==> config.mk <==
export PLATFORM = asap7
export DESIGN_NAME = if_fetch_stage
export DESIGN_NICKNAME = d
export VERILOG_FILES = /design/src/rtl/if_fetch_stage.sv
export SDC_FILE = /design/constraint.sdc
export NUM_CORES = 1
export LEC_CHECK = 0
export ABC_AREA = 1
export BUFFER_PORTS_ARGS = -buffer_cell BUFx4_ASAP7_75t_R
export CAP_MARGIN = 40
export CORE_MARGIN = 1.2
export CORE_UTILIZATION = 59
export CORNER = TC
export CTS_CLUSTER_DIAMETER = 20
export DETAILED_ROUTE_END_ITERATION = 16
export PLACE_DENSITY = 0.86
export REMOVE_ABC_BUFFERS = 1
export SLEW_MARGIN = 20
export SYNTH_ARGS = -nofsm -noshare
export SYNTH_HDL_FRONTEND = slang
export SYNTH_SLANG_ARGS = --single-unit
export TNS_END_PERCENT = 10
==> constraint.sdc <==
# times in ps, capacitances in fF
create_clock -name clk -period 1500 [get_ports clk]
set_clock_uncertainty 15 [all_clocks]
set_input_delay 75 -clock clk [delete_from_list [all_inputs] [get_ports clk]]
set_output_delay 75 -clock clk [all_outputs]
set_load 1 [all_outputs]
==> src/rtl/if_fetch_stage.sv <==
// rtl/if_fetch_stage.sv - instruction fetch stage with in-order fetch buffer and IF/ID register
module if_fetch_stage #(
    parameter logic [31:0] RESET_PC = 32'h0000_0000,
    parameter int          DEPTH    = 2,
    parameter logic [31:0] NOP_INST = 32'h0000_0013
) (
    input  logic        clk,
    input  logic        rst,
    input  logic        PC_EN_IF,
    input  logic        reg_FD_stall,
    input  logic        reg_FD_flush,
    input  logic [31:0] branch_target,
    output logic        imem_req_valid,
    input  logic        imem_req_ready,
    output logic [31:0] imem_req_addr,
    input  logic        imem_resp_valid,
    input  logic [31:0] imem_resp_data,
    output logic        valid_ID,
    output logic [31:0] PC_ID,
    output logic [31:0] inst_ID
);
    localparam int PW = $clog2(DEPTH);
    localparam int CW = $clog2(DEPTH + 1);
    localparam int KW = CW + 4;

    logic [31:0]      pc_q, pc_d;
    logic [31:0]      buf_pc_q   [DEPTH];
    logic [31:0]      buf_pc_d   [DEPTH];
    logic [31:0]      buf_data_q [DEPTH];
    logic [31:0]      buf_data_d [DEPTH];
    logic [DEPTH-1:0] buf_filled_q, buf_filled_d;
    logic [PW-1:0]    head_q, head_d, tail_q, tail_d, fill_q, fill_d;
    logic [CW-1:0]    count_q, count_d, pend_q, pend_d;
    logic [KW-1:0]    kill_q, kill_d;
    logic             valid_id_q, valid_id_d;
    logic [31:0]      pc_id_q, pc_id_d, inst_id_q, inst_id_d;

    logic             issue, pop, resp_live;
    logic [KW-1:0]    kill_sum;

    assign imem_req_valid = PC_EN_IF & ~reg_FD_flush & (count_q < CW'(DEPTH)) & ~rst;
    assign imem_req_addr  = pc_q;
    assign issue          = imem_req_valid & imem_req_ready;
    assign pop            = ~reg_FD_flush & ~reg_FD_stall & (count_q != '0) & buf_filled_q[head_q];
    // pend_q counts allocated entries still waiting for data; responses owed to killed requests sit in kill_q
    assign resp_live      = imem_resp_valid & (kill_q == '0) & (pend_q != '0);
    assign kill_sum       = kill_q + KW'(pend_q);

    assign valid_ID = valid_id_q;
    assign PC_ID    = pc_id_q;
    assign inst_ID  = inst_id_q;

    always_comb begin
        pc_d         = pc_q;
        buf_pc_d     = buf_pc_q;
        buf_data_d   = buf_data_q;
        buf_filled_d = buf_filled_q;
        head_d       = head_q;
        tail_d       = tail_q;
        fill_d       = fill_q;
        count_d      = count_q;
        pend_d       = pend_q;
        kill_d       = kill_q;
        valid_id_d   = valid_id_q;
        pc_id_d      = pc_id_q;
        inst_id_d    = inst_id_q;

        if (reg_FD_flush) begin
            pc_d         = branch_target;
            buf_filled_d = '0;
            head_d       = '0;
            tail_d       = '0;
            fill_d       = '0;
            count_d      = '0;
            pend_d       = '0;
            // a response landing this cycle retires one owed response, live or already killed
            kill_d       = (imem_resp_valid && (kill_sum != '0)) ? kill_sum - KW'(1) : kill_sum;
            valid_id_d   = 1'b0;
            inst_id_d    = NOP_INST;
        end else begin
            if (issue) begin
                buf_pc_d[tail_q]     = pc_q;
                buf_filled_d[tail_q] = 1'b0;
                tail_d               = tail_q + PW'(1);
                pc_d                 = pc_q + 32'd4;
            end

            if (imem_resp_valid && (kill_q != '0)) begin
                kill_d = kill_q - KW'(1);
            end else if (resp_live) begin
                buf_data_d[fill_q]   = imem_resp_data;
                buf_filled_d[fill_q] = 1'b1;
                fill_d               = fill_q + PW'(1);
            end

            if (pop) begin
                valid_id_d           = 1'b1;
                pc_id_d              = buf_pc_q[head_q];
                inst_id_d            = buf_data_q[head_q];
                buf_filled_d[head_q] = 1'b0;
                head_d               = head_q + PW'(1);
            end else if (!reg_FD_stall) begin
                valid_id_d = 1'b0;
                inst_id_d  = NOP_INST;
            end

            count_d = count_q + CW'(issue) - CW'(pop);
            pend_d  = pend_q + CW'(issue) - CW'(resp_live);
        end
    end

    always_ff @(posedge clk or posedge rst) begin
        if (rst) begin
            pc_q         <= RESET_PC;
            for (int i = 0; i < DEPTH; i++) begin
                buf_pc_q[i]   <= '0;
                buf_data_q[i] <= '0;
            end
            buf_filled_q <= '0;
            head_q       <= '0;
            tail_q       <= '0;
            fill_q       <= '0;
            count_q      <= '0;
            pend_q       <= '0;
            kill_q       <= '0;
            valid_id_q   <= 1'b0;
            pc_id_q      <= '0;
            inst_id_q    <= NOP_INST;
        end else begin
            pc_q         <= pc_d;
            buf_pc_q     <= buf_pc_d;
            buf_data_q   <= buf_data_d;
            buf_filled_q <= buf_filled_d;
            head_q       <= head_d;
            tail_q       <= tail_d;
            fill_q       <= fill_d;
            count_q      <= count_d;
            pend_q       <= pend_d;
            kill_q       <= kill_d;
            valid_id_q   <= valid_id_d;
            pc_id_q      <= pc_id_d;
            inst_id_q    <= inst_id_d;
        end
    end
endmodule
==> impl_results.html, run 1 <==
<table>
<tr><th>Metric</th><th>Value</th></tr>
<tr><th colspan="2">Flow run</th></tr>
<tr><td>Reported max-cap violation count</td><td>0</td></tr>
<tr><th colspan="2">Worst setup path</th></tr>
<tr><td>Type of the worst setup path</td><td>input pin to flip-flop</td></tr>
<tr><td>Worst reg2reg startpoint</td><td>count_q[1]$_DFF_PP0_</td></tr>
<tr><td>Worst path arrival time</td><td>574 ps</td></tr>
<tr><td>Worst setup path startpoint</td><td>reg_FD_flush</td></tr>
<tr><td>Largest fanout of any net on the critical path</td><td>46</td></tr>
<tr><td>Required time at the worst-slack endpoint</td><td>1563 ps</td></tr>
<tr><td>R2r worst-path depth</td><td>7</td></tr>
<tr><td>FF-to-FF End</td><td>buf_filled_q[1]$_DFF_PP0_</td></tr>
<tr><td>CP endpoint kind</td><td>flip-flop</td></tr>
<tr><td>Register-to-register path setup slack</td><td>1016 ps</td></tr>
<tr><td>CP Launch Type</td><td>input pin</td></tr>
<tr><th colspan="2">Routing</th></tr>
<tr><td>Via count</td><td>12400</td></tr>
<tr><td>Total DRC errors in the routed layout</td><td>0</td></tr>
<tr><td>Antenna-violating nets left</td><td>0</td></tr>
<tr><td>Drt wl/cell</td><td>2.05 um</td></tr>
<tr><td>Sum of routed wire length over all layers</td><td>3.68 mm</td></tr>
<tr><td>Number of optimization iterations in the first detailed-route pass</td><td>4</td></tr>
<tr><td>Vias per cell</td><td>6.89</td></tr>
<tr><td>Violation count after the first detailed-route iteration</td><td>340</td></tr>
<tr><th colspan="2">Place</th></tr>
<tr><td>Cell area after placement</td><td>204 um^2</td></tr>
<tr><td>Number of placed cells counting well taps</td><td>1671</td></tr>
<tr><td>Final HPWL from detailed placement</td><td>2.49 mm</td></tr>
<tr><td>Placer's final routability congestion estimate</td><td>0.539</td></tr>
<tr><td>Count of input and output buffers</td><td>168</td></tr>
<tr><th colspan="2">Floorplanning</th></tr>
<tr><td>Core box area</td><td>293 um^2</td></tr>
<tr><td>Die area</td><td>387 um^2</td></tr>
<tr><td>Width of the chip</td><td>19.7 um</td></tr>
<tr><td>Standard-cell rows</td><td>63</td></tr>
<tr><td>I/O pin count</td><td>169</td></tr>
<tr><td>Die span in y</td><td>19.7 um</td></tr>
<tr><td>Starting Density</td><td>60.1%</td></tr>
<tr><th colspan="2">Worst hold path</th></tr>
<tr><td>Number of cells on the worst hold path</td><td>4</td></tr>
<tr><td>Worst hold-check path type</td><td>input pin to flip-flop</td></tr>
<tr><td>Worst-case hold path end point</td><td>imem_req_addr[23]$_DFFE_PP0P_</td></tr>
<tr><td>Min-delay src</td><td>branch_target[23]</td></tr>
<tr><th colspan="2">STA</th></tr>
<tr><td>Final critical path time including I/O delays and setup</td><td>511 ps</td></tr>
<tr><td>Fraction of the cycle the final worst path needs</td><td>34.0%</td></tr>
<tr><td>Setup repair after global routing missed its margin</td><td>false</td></tr>
<tr><td>Transition time at the pin with the least slew margin</td><td>476 ps</td></tr>
<tr><td>F_max</td><td>1960 MHz</td></tr>
<tr><td>Total of endpoints with negative setup slack in the final report</td><td>0</td></tr>
<tr><td>Final slew viol count</td><td>118</td></tr>
<tr><td>Normalized max-slew margin</td><td>-48.9%</td></tr>
<tr><td>Final hold vios</td><td>0</td></tr>
<tr><td>Accumulated negative setup slack</td><td>0 ps</td></tr>
<tr><th colspan="2">Finish</th></tr>
<tr><td>Layout cell share with drive strength beyond 1</td><td>25.1%</td></tr>
<tr><td>Syn-to-layout area delta</td><td>23.0%</td></tr>
<tr><td>Final #Nets</td><td>1716</td></tr>
<tr><td>Final cell count without fillers</td><td>1792</td></tr>
<tr><td>Antenna diode instance count</td><td>0</td></tr>
<tr><td>Final design area excluding fillers</td><td>217 um^2</td></tr>
<tr><td>Layout fillers</td><td>1393</td></tr>
<tr><td>Highest-count cells in the layout ignoring fill and taps</td><td>240 x DFFASRHQNx1_ASAP7_75t_R, 240 x TIEHIx1_ASAP7_75t_R, 187 x INVx1_ASAP7_75t_R</td></tr>
<tr><th colspan="2">GRT</th></tr>
<tr><td>M3 Use GR</td><td>22.9%</td></tr>
<tr><td>Overflow after GRT</td><td>0</td></tr>
<tr><td>Top Usage Layer GRT</td><td>M2</td></tr>
<tr><td>Vias in the first global route</td><td>11400</td></tr>
<tr><td>M4 Use GR</td><td>3.21%</td></tr>
<tr><td>Maximum number of pins on one net before global-route repair</td><td>156</td></tr>
<tr><td>Grt M2 use</td><td>27.8%</td></tr>
<tr><td>Wire length of the first global-routing pass</td><td>5.87 mm</td></tr>
<tr><td>Global-route usage over all layers</td><td>11.4%</td></tr>
<tr><th colspan="2">CTS</th></tr>
<tr><td>Max Root-Sink Buffers</td><td>3</td></tr>
<tr><td>Clock Sink Count</td><td>240</td></tr>
<tr><td>Clk Tree Root Cell</td><td>BUFx4_ASAP7_75t_R</td></tr>
<tr><td>Count of cells resized by post-cts repair</td><td>0</td></tr>
<tr><td>Clock latency of the later-clocked register in the worst-skew pair</td><td>100 ps</td></tr>
<tr><td>Number of buffers inserted by post-CTS setup repair</td><td>0</td></tr>
<tr><td>CTS tree</td><td>built</td></tr>
<tr><td>Number of buffers inserted during clock tree synthesis</td><td>28</td></tr>
<tr><td>Hold buffer count at CTS</td><td>52</td></tr>
<tr><td>H-tree depth</td><td>1</td></tr>
<tr><td>Clock transition at the registers of the reported paths</td><td>16 ps</td></tr>
<tr><th colspan="2">Power</th></tr>
<tr><td>Comb power frac</td><td>21.6%</td></tr>
<tr><td>Power density over the cells</td><td>2050 nW/um^2</td></tr>
<tr><td>Leakage</td><td>0.159 uW</td></tr>
<tr><td>Switching part of the total power</td><td>29.6%</td></tr>
<tr><td>Power share of the clock group</td><td>35.7%</td></tr>
<tr><td>Sequential power share</td><td>42.7%</td></tr>
<tr><td>Sw Pwr</td><td>132 uW</td></tr>
<tr><td>Internal power</td><td>313 uW</td></tr>
<tr><td>Worst VDD drop</td><td>1.07 mV</td></tr>
<tr><th colspan="2">Status</th></tr>
<tr><td>Violated checks</td><td>max-slew violations</td></tr>
<tr><td>Result of the run</td><td>finished, violations left</td></tr>
<tr><th colspan="2">Logic synthesis</th></tr>
<tr><td>Netlist Area Pre-Place</td><td>176 um^2</td></tr>
<tr><td>Count of cell types in the netlist</td><td>41</td></tr>
<tr><td>Warnings, synthesis</td><td>1</td></tr>
<tr><td>Cell count after synthesis</td><td>1190</td></tr>
<tr><td>Average cell area after synthesis</td><td>0.148 um^2</td></tr>
<tr><td>Post-synthesis sequential area ratio</td><td>51.7%</td></tr>
<tr><td>Post-synthesis sequential element count</td><td>240</td></tr>
</table>
[through the flow]
stage | total power, uW | setup slack (ps) | utilization (%) | hold WS, ps
after floorplan | 262 | 235 | - | 40.9
after global placement | 283 | 904 | 68.9 | 43.0
after detailed placement | 285 | 898 | 69.6 | 42.8
after CTS | 445 | 1000 | 73.5 | 0.243
after global routing | 459 | 983 | 74.0 | 0.125
final | 445 | 989 | 74.0 | 4.76
[final cells by class]
class | count | area, um^2 | share of cell area, %
Tie cell | 240 | 10.5 | 4.84
Multi-Input combinational cell | 686 | 70.0 | 32.3
Timing Repair Buffer | 252 | 25.1 | 11.6
Inverter | 196 | 8.84 | 4.08
Clock buffer | 52 | 7.61 | 3.51
Sequential cell | 240 | 91.0 | 42.0
Tap cell | 126 | 3.67 | 1.70
[routing by layer]
metal | vias to the layer above | wire length (um)
M1 | 4526 | -
M7 | - | 0
M4 | 98 | 513
M3 | 970 | 1790
M6 | 0 | 0
M2 | 6756 | 1270
M5 | 0 | 94
[power groups by stage]
stage,clock network [uW],registers [uW],logic (uW)
2_1_floorplan,0,192,69.8
3_3_place_gp,0,193,90.7
5_1_grt,166,191,101
3_5_place_dp,0,193,92.3
6_report,159,190,96.3
4_1_cts,160,190,95.2
[cell families after synthesis]
| logic type | synth area share (%) |
|---|---|
| XOR/XNOR | 1.64 |
| other | 0.0248 |
| adder cells (fa/ha/maj) | 0.116 |
| buffers and inverters | 8.56 |
| AO/OA/AOI/OAI | 20.3 |
| flip-flops | 51.7 |
| AND/OR/NAND/NOR | 17.7 |
[flip-flops by register name (all words and copies together) (netlist names)]
signal and cells:
fill_q 1, PC_ID 32, pend_q 2, imem_req_addr 32
kill_q 6, inst_ID 32, head_q 1, buf_data_q 64
tail_q 1, buf_filled_q 2, valid_ID 1, count_q 2
buf_pc_q 64
[worst max-delay path: stages]
cell and delay, ps:
BUFx4_ASAP7_75t_R 55, INVx5_ASAP7_75t_R 47, AND4x1_ASAP7_75t_R 36, NAND2x2_ASAP7_75t_R 58, INVx5_ASAP7_75t_R 47, NAND2x2_ASAP7_75t_R 66
BUFx3_ASAP7_75t_R 78, AO22x1_ASAP7_75t_R 42, AND3x1_ASAP7_75t_R 24
[Yosys cell counts (all sizes together)]
| library cell | number | share of area, % |
|---|---|---|
| AND4 | 2 | 0.12 |
| AO32 | 20 | 1.3 |
| BUF | 67 | 3.6 |
| OA21 | 41 | 2.4 |
| OR4 | 6 | 0.35 |
| FA | 1 | 0.12 |
| OA22 | 1 | 0.083 |
| NAND3 | 7 | 0.71 |
| NOR3 | 3 | 0.27 |
| AND2 | 16 | 0.79 |
| AOI21 | 11 | 0.73 |
| AOI211 | 2 | 0.20 |
| TIEHI | 1 | 0.025 |
| AOI22 | 15 | 1.2 |
| INV | 196 | 5.0 |
| AO22 | 8 | 0.60 |
| AO221 | 33 | 2.7 |
| OA211 | 4 | 0.26 |
| OR2 | 1 | 0.050 |
| AND3 | 23 | 1.1 |
| OAI22 | 13 | 1.1 |
| OAI21 | 30 | 2.0 |
| AOI221 | 3 | 0.35 |
| NOR2 | 165 | 8.3 |
| XOR2 | 16 | 1.5 |
| NAND2 | 113 | 5.8 |
| DFFASRHQN | 240 | 52 |
| XNOR2 | 2 | 0.18 |
| AO21 | 145 | 7.3 |
| OR3 | 5 | 0.25 |
[worst max-delay path by stage]
stage | endpoint | slack, ps | depth (start not counted)
6_report | buf_filled_q[1]$_DFF_PP0_ | 989 | 9
5_1_grt | buf_filled_q[1]$_DFF_PP0_ | 983 | 9
4_1_cts | buf_filled_q[1]$_DFF_PP0_ | 1000 | 9
3_5_place_dp | buf_filled_q[1]$_DFF_PP0_ | 898 | 9
3_3_place_gp | buf_filled_q[1]$_DFF_PP0_ | 904 | 9
2_1_floorplan | buf_pc_q[61]$_DFFE_PP0P_ | 235 | 8
Note: power is estimated with default switching activity, not from simulation.
==> run 2, diff against run 1 <==
==> constraint.sdc (replaced) <==
# times in ps, capacitances in fF
create_clock -name clk -period 470 [get_ports clk]
set_clock_uncertainty 15 [all_clocks]
set_input_delay 23.5 -clock clk [delete_from_list [all_inputs] [get_ports clk]]
set_output_delay 23.5 -clock clk [all_outputs]
set_load 1 [all_outputs]
==> impl_results.html, run 2 (synthesized netlist as in run 1, its figures left out) <==
<table>
<tr><th>Metric</th><th>Value</th></tr>
<tr><th colspan="2">Worst setup path</th></tr>
<tr><td>Largest fanout of any net on the critical path</td><td>48 (+4.3%)</td></tr>
<tr><td>Worst reg2reg startpoint</td><td>kill_q[1]$_DFFE_PP0P_</td></tr>
<tr><td>CP Launch Type</td><td>flip-flop</td></tr>
<tr><td>Required time at the worst-slack endpoint</td><td>532 ps (-1031 ps)</td></tr>
<tr><td>Worst path arrival time</td><td>497 ps (-77 ps)</td></tr>
<tr><td>R2r worst-path depth</td><td>9 (+2)</td></tr>
<tr><td>Worst setup path startpoint</td><td>kill_q[1]$_DFFE_PP0P_</td></tr>
<tr><td>CP endpoint kind</td><td>flip-flop</td></tr>
<tr><td>Type of the worst setup path</td><td>flip-flop to flip-flop</td></tr>
<tr><th colspan="2">GRT</th></tr>
<tr><td>Wire length of the first global-routing pass</td><td>6.67 mm (+14%)</td></tr>
<tr><td>Global-route usage over all layers</td><td>13.1% (+1.7 points)</td></tr>
<tr><td>Maximum number of pins on one net before global-route repair</td><td>121 (-22%)</td></tr>
<tr><td>Overflow after GRT</td><td>0 (unchanged)</td></tr>
<tr><td>Vias in the first global route</td><td>13000 (+14%)</td></tr>
<tr><th colspan="2">STA</th></tr>
<tr><td>Final slew viol count</td><td>0 (-100%)</td></tr>
<tr><td>Total of endpoints with negative setup slack in the final report</td><td>0 (unchanged)</td></tr>
<tr><td>Fraction of the cycle the final worst path needs</td><td>92.6%</td></tr>
<tr><td>Setup repair after global routing missed its margin</td><td>false</td></tr>
<tr><td>Final critical path time including I/O delays and setup</td><td>435 ps</td></tr>
<tr><td>Normalized max-slew margin</td><td>34.5% (+83 points)</td></tr>
<tr><td>F_max</td><td>2300 MHz</td></tr>
<tr><td>Final hold vios</td><td>0 (unchanged)</td></tr>
<tr><td>Transition time at the pin with the least slew margin</td><td>210 ps (-267 ps)</td></tr>
<tr><td>Accumulated negative setup slack</td><td>0 ps (unchanged)</td></tr>
<tr><th colspan="2">Routing</th></tr>
<tr><td>Violation count after the first detailed-route iteration</td><td>410 (+21%)</td></tr>
<tr><td>Via count</td><td>14000 (+13%)</td></tr>
<tr><td>Detail Route M4 WL</td><td>604 um (+18%)</td></tr>
<tr><td>Detail Route M3 WL</td><td>2.21 mm (+23%)</td></tr>
<tr><td>Antenna-violating nets left</td><td>0 (unchanged)</td></tr>
<tr><td>Total DRC errors in the routed layout</td><td>0 (unchanged)</td></tr>
<tr><td>Number of optimization iterations in the first detailed-route pass</td><td>4 (unchanged)</td></tr>
<tr><td>Sum of routed wire length over all layers</td><td>4.25 mm (+16%)</td></tr>
<tr><td>Routed M2 length</td><td>1.31 mm (+3.1%)</td></tr>
<tr><td>Vias per cell</td><td>6.86 (-0.43%)</td></tr>
<tr><td>Drt wl/cell</td><td>2.09 um (+1.8%)</td></tr>
<tr><th colspan="2">Finish</th></tr>
<tr><td>Layout cell share with drive strength beyond 1</td><td>34.6% (+9.5 points)</td></tr>
<tr><td>Layout fillers</td><td>1226 (-12%)</td></tr>
<tr><td>Area taken by multi-input logic gates</td><td>70.0 um^2 (unchanged)</td></tr>
<tr><td>Final #Nets</td><td>1959 (+14%)</td></tr>
<tr><td>Most common cell after layout, fill and taps aside</td><td>BUFx2_ASAP7_75t_R</td></tr>
<tr><td>Final design area excluding fillers</td><td>234 um^2 (+8.0%)</td></tr>
<tr><td>Syn-to-layout area delta</td><td>32.8%</td></tr>
<tr><td>Largest registers ranked by flip-flop count</td><td>buf_data_q (64), buf_pc_q (64)</td></tr>
<tr><td>Antenna diode instance count</td><td>0 (unchanged)</td></tr>
<tr><td>Highest-count cells in the layout ignoring fill and taps</td><td>312 x BUFx2_ASAP7_75t_R, 240 x DFFASRHQNx1_ASAP7_75t_R, 240 x TIEHIx1_ASAP7_75t_R</td></tr>
<tr><td>Area occupied by registers</td><td>91.0 um^2 (unchanged)</td></tr>
<tr><th colspan="2">CTS</th></tr>
<tr><td>CTS tree</td><td>built</td></tr>
<tr><td>Clock latency of the later-clocked register in the worst-skew pair</td><td>100 ps (about the same)</td></tr>
<tr><td>Clock Sink Count</td><td>240 (unchanged)</td></tr>
<tr><td>Number of buffers inserted by post-CTS setup repair</td><td>0 (unchanged)</td></tr>
<tr><td>Number of buffers inserted during clock tree synthesis</td><td>28 (unchanged)</td></tr>
<tr><td>Clock transition at the registers of the reported paths</td><td>16 ps (about the same)</td></tr>
<tr><td>H-tree depth</td><td>1 (unchanged)</td></tr>
<tr><td>Clk Tree Root Cell</td><td>BUFx4_ASAP7_75t_R</td></tr>
<tr><td>Max Root-Sink Buffers</td><td>3 (unchanged)</td></tr>
<tr><th colspan="2">Worst hold path</th></tr>
<tr><td>Worst hold-check path type</td><td>input pin to flip-flop</td></tr>
<tr><td>Number of cells on the worst hold path</td><td>6 (+2)</td></tr>
<tr><td>Min-delay src</td><td>PC_EN_IF</td></tr>
<tr><th colspan="2">Place</th></tr>
<tr><td>Placer's final routability congestion estimate</td><td>0.554 (+2.7%)</td></tr>
<tr><td>Final HPWL from detailed placement</td><td>2.45 mm (-1.4%)</td></tr>
<tr><td>Cell area after placement</td><td>203 um^2 (-0.57%)</td></tr>
<tr><td>Count of input and output buffers</td><td>168 (unchanged)</td></tr>
<tr><th colspan="2">Floorplanning</th></tr>
<tr><td>Die area</td><td>387 um^2 (unchanged)</td></tr>
<tr><td>Starting Density</td><td>60.1% (unchanged)</td></tr>
<tr><td>Width of the chip</td><td>19.7 um (unchanged)</td></tr>
<tr><td>Core box area</td><td>293 um^2 (unchanged)</td></tr>
<tr><td>Die span in y</td><td>19.7 um (unchanged)</td></tr>
<tr><td>Standard-cell rows</td><td>63 (unchanged)</td></tr>
<tr><td>I/O pin count</td><td>169 (unchanged)</td></tr>
<tr><th colspan="2">Power</th></tr>
<tr><td>Comb power frac</td><td>24.0% (+2.4 points)</td></tr>
<tr><td>Sw Pwr</td><td>442 uW (+240%)</td></tr>
<tr><td>Worst VDD drop</td><td>3.40 mV (+220%)</td></tr>
<tr><td>Internal power</td><td>1060 uW (+240%)</td></tr>
<tr><td>Leakage</td><td>0.175 uW (+10%)</td></tr>
<tr><td>Switching part of the total power</td><td>29.4% (-0.13 points)</td></tr>
<tr><td>Sequential power share</td><td>40.3% (-2.4 points)</td></tr>
<tr><td>Power density over the cells</td><td>6420 nW/um^2 (+210%)</td></tr>
<tr><td>Power share of the clock group</td><td>35.7% (about the same)</td></tr>
<tr><th colspan="2">Status</th></tr>
<tr><td>Result of the run</td><td>complete, no violations</td></tr>
<tr><th colspan="2">Flow run</th></tr>
<tr><td>Reported max-cap violation count</td><td>0 (unchanged)</td></tr>
</table>
## run 2: per-layer routing
layer  up-vias  track usage [%]  share of wire (%)
M7           -                0                  0
M6           0                0                  0
M5           0             2.40                2.9
M4         142             3.31                 14
M3        1226             28.3                 52
M2        7572             29.7                 31
M1        5010                -                  -
## run 2: final cells by class
class	count	area share [%]
Sequential cell	240	38.9
Multi-Input combinational cell	686	29.9
Timing Repair Buffer	495	17.9
Tie cell	240	4.49
Inverter	196	3.78
Clock buffer	48	3.39
Tap cell	126	1.57
Clock inverter	2	0.0748
## run 2: power by group through the flow
stage / logic, uW / registers [uW] / clock network [uW]
after floorplan: 223 / 614 / 0
after global placement: 290 / 615 / 0
after detailed placement: 293 / 616 / 0
after CTS: 350 / 605 / 537
after global routing: 378 / 609 / 558
final: 360 / 606 / 536
## run 2: repair_timing
action | CTS | global route
hold endpoints to repair | 204 | 3
resized for setup | 0 | 0
hold buffers | 306 | 3
## run 2: critical path: stages, from the launching register on
cell and delay [ps]:
DFFASRHQNx1_ASAP7_75t_R 83, NAND3x1_ASAP7_75t_R 41, NOR3x1_ASAP7_75t_R 34, NAND3x2_ASAP7_75t_R 32, INVx2_ASAP7_75t_R 20, AND3x1_ASAP7_75t_R 22
BUFx3_ASAP7_75t_R 49, NOR2x1_ASAP7_75t_R 27, AO21x1_ASAP7_75t_R 22, BUFx2_ASAP7_75t_R 20
## run 2: worst paths after layout
kind / to / slack [ps]
min reg2reg: inst_ID[4]$_DFFE_PP1P_ / 43
min in group asynchronous: buf_pc_q[18]$_DFFE_PP0P_ / 3
max in group asynchronous: imem_req_addr[8]$_DFFE_PP0P_ / 307
min: imem_req_addr[21]$_DFFE_PP0P_ / 3
max reg2reg: buf_data_q[45]$_DFFE_PP0P_ / 35
max: buf_data_q[45]$_DFFE_PP0P_ / 35
## run 2: per-stage QoR
step / setup slack, ps / hold WS (ps) / utilization (%) / instances / total power [uW]
floorplan: -744 / 4.68 / - / 1362 / 836
global placement: 59.4 / 30.5 / 69.2 / 1673 / 904
detailed placement: 53.9 / 30.3 / 69.2 / 1673 / 909
CTS: 42.1 / 0.177 / 79.6 / 2029 / 1490
global route: 16.5 / 1.02 / 79.8 / 2033 / 1540
finish: 34.6 / 2.81 / 79.8 / 2033 / 1500
==> run 3, diff against run 2 <==
--- a/config.mk
+++ b/config.mk
@@ -9,11 +9,11 @@
 export BUFFER_PORTS_ARGS = -buffer_cell BUFx4_ASAP7_75t_R
 export CAP_MARGIN = 40
 export CORE_MARGIN = 1.2
-export CORE_UTILIZATION = 59
+export CORE_UTILIZATION = 27
 export CORNER = TC
 export CTS_CLUSTER_DIAMETER = 20
 export DETAILED_ROUTE_END_ITERATION = 16
-export PLACE_DENSITY = 0.86
+export PLACE_DENSITY = 0.49
 export REMOVE_ABC_BUFFERS = 1
 export SLEW_MARGIN = 20
 export SYNTH_ARGS = -nofsm -noshare
==> impl_results.html, run 3 (synthesized netlist as in run 1, its figures left out) <==
<table>
<tr><th>Metric</th><th>Value</th></tr>
<tr><th colspan="2">Status</th></tr>
<tr><td>Result of the run</td><td>complete, no violations</td></tr>
<tr><th colspan="2">GRT</th></tr>
<tr><td>Maximum number of pins on one net before global-route repair</td><td>102 (-16%)</td></tr>
<tr><td>Vias in the first global route</td><td>12000 (-7.3%)</td></tr>
<tr><td>Global-route usage over all layers</td><td>6.70% (-6.4 points)</td></tr>
<tr><td>Wire length of the first global-routing pass</td><td>6.84 mm (+2.5%)</td></tr>
<tr><td>Overflow after GRT</td><td>0 (unchanged)</td></tr>
<tr><th colspan="2">Floorplanning</th></tr>
<tr><td>Width of the chip</td><td>27.9 um (+42%)</td></tr>
<tr><td>Standard-cell rows</td><td>94 (+49%)</td></tr>
<tr><td>Die area</td><td>781 um^2 (+100%)</td></tr>
<tr><td>Die span in y</td><td>27.9 um (+42%)</td></tr>
<tr><td>I/O pin count</td><td>169 (unchanged)</td></tr>
<tr><td>Core box area</td><td>647 um^2 (+120%)</td></tr>
<tr><td>Starting Density</td><td>27.2% (-33 points)</td></tr>
<tr><th colspan="2">Place</th></tr>
<tr><td>Count of input and output buffers</td><td>168 (unchanged)</td></tr>
<tr><td>Placer's final routability congestion estimate</td><td>0.551 (-0.42%)</td></tr>
<tr><td>Final HPWL from detailed placement</td><td>2.96 mm (+21%)</td></tr>
<tr><th colspan="2">STA</th></tr>
<tr><td>Hold Worst Slack</td><td>5.71 ps (+2.90 ps)</td></tr>
<tr><td>Normalized max-slew margin</td><td>30.2% (-4.2 points)</td></tr>
<tr><td>F_max</td><td>2430 MHz (+6.0%)</td></tr>
<tr><td>Final critical path time including I/O delays and setup</td><td>411 ps (-24.5 ps)</td></tr>
<tr><td>Final hold vios</td><td>0 (unchanged)</td></tr>
<tr><td>Transition time at the pin with the least slew margin</td><td>223 ps (+13.5 ps)</td></tr>
<tr><td>Setup repair after global routing missed its margin</td><td>false</td></tr>
<tr><td>Total of endpoints with negative setup slack in the final report</td><td>0 (unchanged)</td></tr>
<tr><td>Fraction of the cycle the final worst path needs</td><td>87.4% (-5.2 points)</td></tr>
<tr><td>Final slew viol count</td><td>0 (unchanged)</td></tr>
<tr><th colspan="2">Worst setup path</th></tr>
<tr><td>Ordered cell list for the critical path</td><td>INVx1 &gt; NAND2x1 &gt; FAx1 &gt; INVx1 &gt; NAND3x1 &gt; NOR2x1 &gt; NAND2x1 &gt; OAI21x1 &gt; NAND2x1 &gt; INVx1 &gt; AOI22x1</td></tr>
<tr><td>Worst setup path startpoint</td><td>kill_q[0]$_DFFE_PP0P_</td></tr>
<tr><td>Slowest stage cell on the critical path</td><td>FAx1_ASAP7_75t_R</td></tr>
<tr><td>Worst path arrival time</td><td>464 ps (-34 ps)</td></tr>
<tr><td>Cell class contributing the biggest share of worst-path delay</td><td>simple AND/OR/NAND/NOR gates</td></tr>
<tr><td>CP Launch Type</td><td>flip-flop</td></tr>
<tr><td>Bufs and invs on worst path</td><td>3 (unchanged)</td></tr>
<tr><td>Largest fanout of any net on the critical path</td><td>5 (-90%)</td></tr>
<tr><td>Worst reg2reg startpoint</td><td>kill_q[0]$_DFFE_PP0P_</td></tr>
<tr><td>Type of the worst setup path</td><td>flip-flop to flip-flop</td></tr>
<tr><td>Required time at the worst-slack endpoint</td><td>523 ps (-9 ps)</td></tr>
<tr><td>Worst stage delay on the critical path</td><td>81 ps (about the same)</td></tr>
<tr><td>CP endpoint kind</td><td>flip-flop</td></tr>
<tr><th colspan="2">CTS</th></tr>
<tr><td>Clock Sink Count</td><td>240 (unchanged)</td></tr>
<tr><td>CTS tree</td><td>built</td></tr>
<tr><td>H-tree depth</td><td>1 (unchanged)</td></tr>
<tr><td>Clock transition at the registers of the reported paths</td><td>17 ps (about the same)</td></tr>
<tr><td>Number of buffers inserted during clock tree synthesis</td><td>16 (-43%)</td></tr>
<tr><td>Number of buffers inserted by post-CTS setup repair</td><td>0 (unchanged)</td></tr>
<tr><td>Max Root-Sink Buffers</td><td>3 (unchanged)</td></tr>
<tr><td>Clk Tree Root Cell</td><td>BUFx8_ASAP7_75t_R</td></tr>
<tr><td>Clock latency of the later-clocked register in the worst-skew pair</td><td>85 ps (-14 ps)</td></tr>
<tr><th colspan="2">Flow run</th></tr>
<tr><td>Reported max-cap violation count</td><td>0 (unchanged)</td></tr>
<tr><th colspan="2">Routing</th></tr>
<tr><td>Number of optimization iterations in the first detailed-route pass</td><td>4 (unchanged)</td></tr>
<tr><td>Drt wl/cell</td><td>2.15 um (+3.0%)</td></tr>
<tr><td>Violation count after the first detailed-route iteration</td><td>279 (-32%)</td></tr>
<tr><td>Vias per cell</td><td>6.31 (-8.0%)</td></tr>
<tr><td>Sum of routed wire length over all layers</td><td>4.42 mm (+4.1%)</td></tr>
<tr><td>Total DRC errors in the routed layout</td><td>0 (unchanged)</td></tr>
<tr><td>Antenna-violating nets left</td><td>0 (unchanged)</td></tr>
<tr><td>Via count</td><td>13000 (-7.0%)</td></tr>
<tr><th colspan="2">Finish</th></tr>
<tr><td>Largest registers ranked by flip-flop count</td><td>buf_data_q (64), buf_pc_q (64)</td></tr>
<tr><td>Final #Nets</td><td>1882 (-3.9%)</td></tr>
<tr><td>Layout cell share with drive strength beyond 1</td><td>31.4% (-3.2 points)</td></tr>
<tr><td>Antenna diode instance count</td><td>0 (unchanged)</td></tr>
<tr><td>Highest-count cells in the layout ignoring fill and taps</td><td>241 x BUFx2_ASAP7_75t_R, 240 x DFFASRHQNx1_ASAP7_75t_R, 240 x TIEHIx1_ASAP7_75t_R</td></tr>
<tr><td>Most common cell after layout, fill and taps aside</td><td>BUFx2_ASAP7_75t_R</td></tr>
<tr><td>Syn-to-layout area delta</td><td>31.7%</td></tr>
<tr><td>Layout fillers</td><td>3228 (+160%)</td></tr>
<tr><th colspan="2">Power</th></tr>
<tr><td>Leakage</td><td>0.171 uW (-2.6%)</td></tr>
<tr><td>Power density over the cells</td><td>6220 nW/um^2 (-3.1%)</td></tr>
<tr><td>Total Power</td><td>1440 uW (-3.9%)</td></tr>
<tr><td>Worst VDD drop</td><td>2.52 mV (-26%)</td></tr>
<tr><th colspan="2">Worst hold path</th></tr>
<tr><td>Worst hold-check path type</td><td>input pin to flip-flop</td></tr>
<tr><td>Min-delay src</td><td>imem_resp_data[17]</td></tr>
</table>
[run 3: path summary, 6_finish.rpt]
check / endpoint / cells past startpoint / slack [ps]
worst max-delay path: kill_q[0]$_DFFE_PP0P_ / 11 / 59
worst min-delay path: buf_data_q[17]$_DFFE_PP0P_ / 5 / 6
worst max register to register: kill_q[0]$_DFFE_PP0P_ / 11 / 59
worst min register to register: inst_ID[2]$_DFFE_PP0P_ / 1 / 42
max in group asynchronous: buf_pc_q[54]$_DFFE_PP0P_ / 8 / 251
min in group asynchronous: buf_data_q[63]$_DFFE_PP0P_ / 5 / 8
[run 3: metal layers]
layer	track usage [%]	routed length [um]	vias up
M2	16.3	1840	7400
M3	13.4	2120	623
M6	0	0	0
M4	1.92	347	108
M1	-	-	4845
M7	0	0	-
M5	1.00	109	0
[run 3: layout make-up]
class,instances,area (um^2),area share [%]
Clock buffer,21,5.67,2.45
Clock inverter,6,1.24,0.534
Inverter,196,8.84,3.81
Multi-Input combinational cell,686,70.0,30.2
Sequential cell,240,91.0,39.2
Tap cell,236,6.88,2.97
Tie cell,240,10.5,4.53
Timing Repair Buffer,430,37.8,16.3
[run 3: power by group]
group / internal (uW) / leakage, uW / switching [uW]
Clock: 261 / 0.00954 / 231
Combinational: 178 / 0.119 / 169
Sequential: 553 / 0.0421 / 51.5
[run 3: repair_timing]
action / in CTS / in global routing
endpoints found under the setup margin: 0 / 0
hold endpoints to repair: 129 / 2
hold buffers: 238 / 2
gates resized for setup: 0 / 0
[run 3: worst min-delay path: stages]
cell and delay (ps):
BUFx2_ASAP7_75t_R 15, BUFx2_ASAP7_75t_R 17, BUFx4_ASAP7_75t_R 24, BUFx2_ASAP7_75t_R 19
OA21x2_ASAP7_75t_R 23
[run 3: metrics by stage]
| stage | utilization [%] | setup slack (ps) | cells | area (um^2) | setup TNS [ps] |
|---|---|---|---|---|---|
| after floorplan | - | -744 | 1362 | 180 | -146434 |
| after global placement | 31.9 | 57.0 | 1785 | 206 | 0 |
| after detailed placement | 31.9 | 57.0 | 1786 | 207 | 0 |
| after CTS | 35.7 | 59.8 | 2051 | 231 | 0 |
| after global routing | 35.9 | 42.0 | 2055 | 232 | 0 |
| final | 35.9 | 59.1 | 2055 | 232 | 0 |
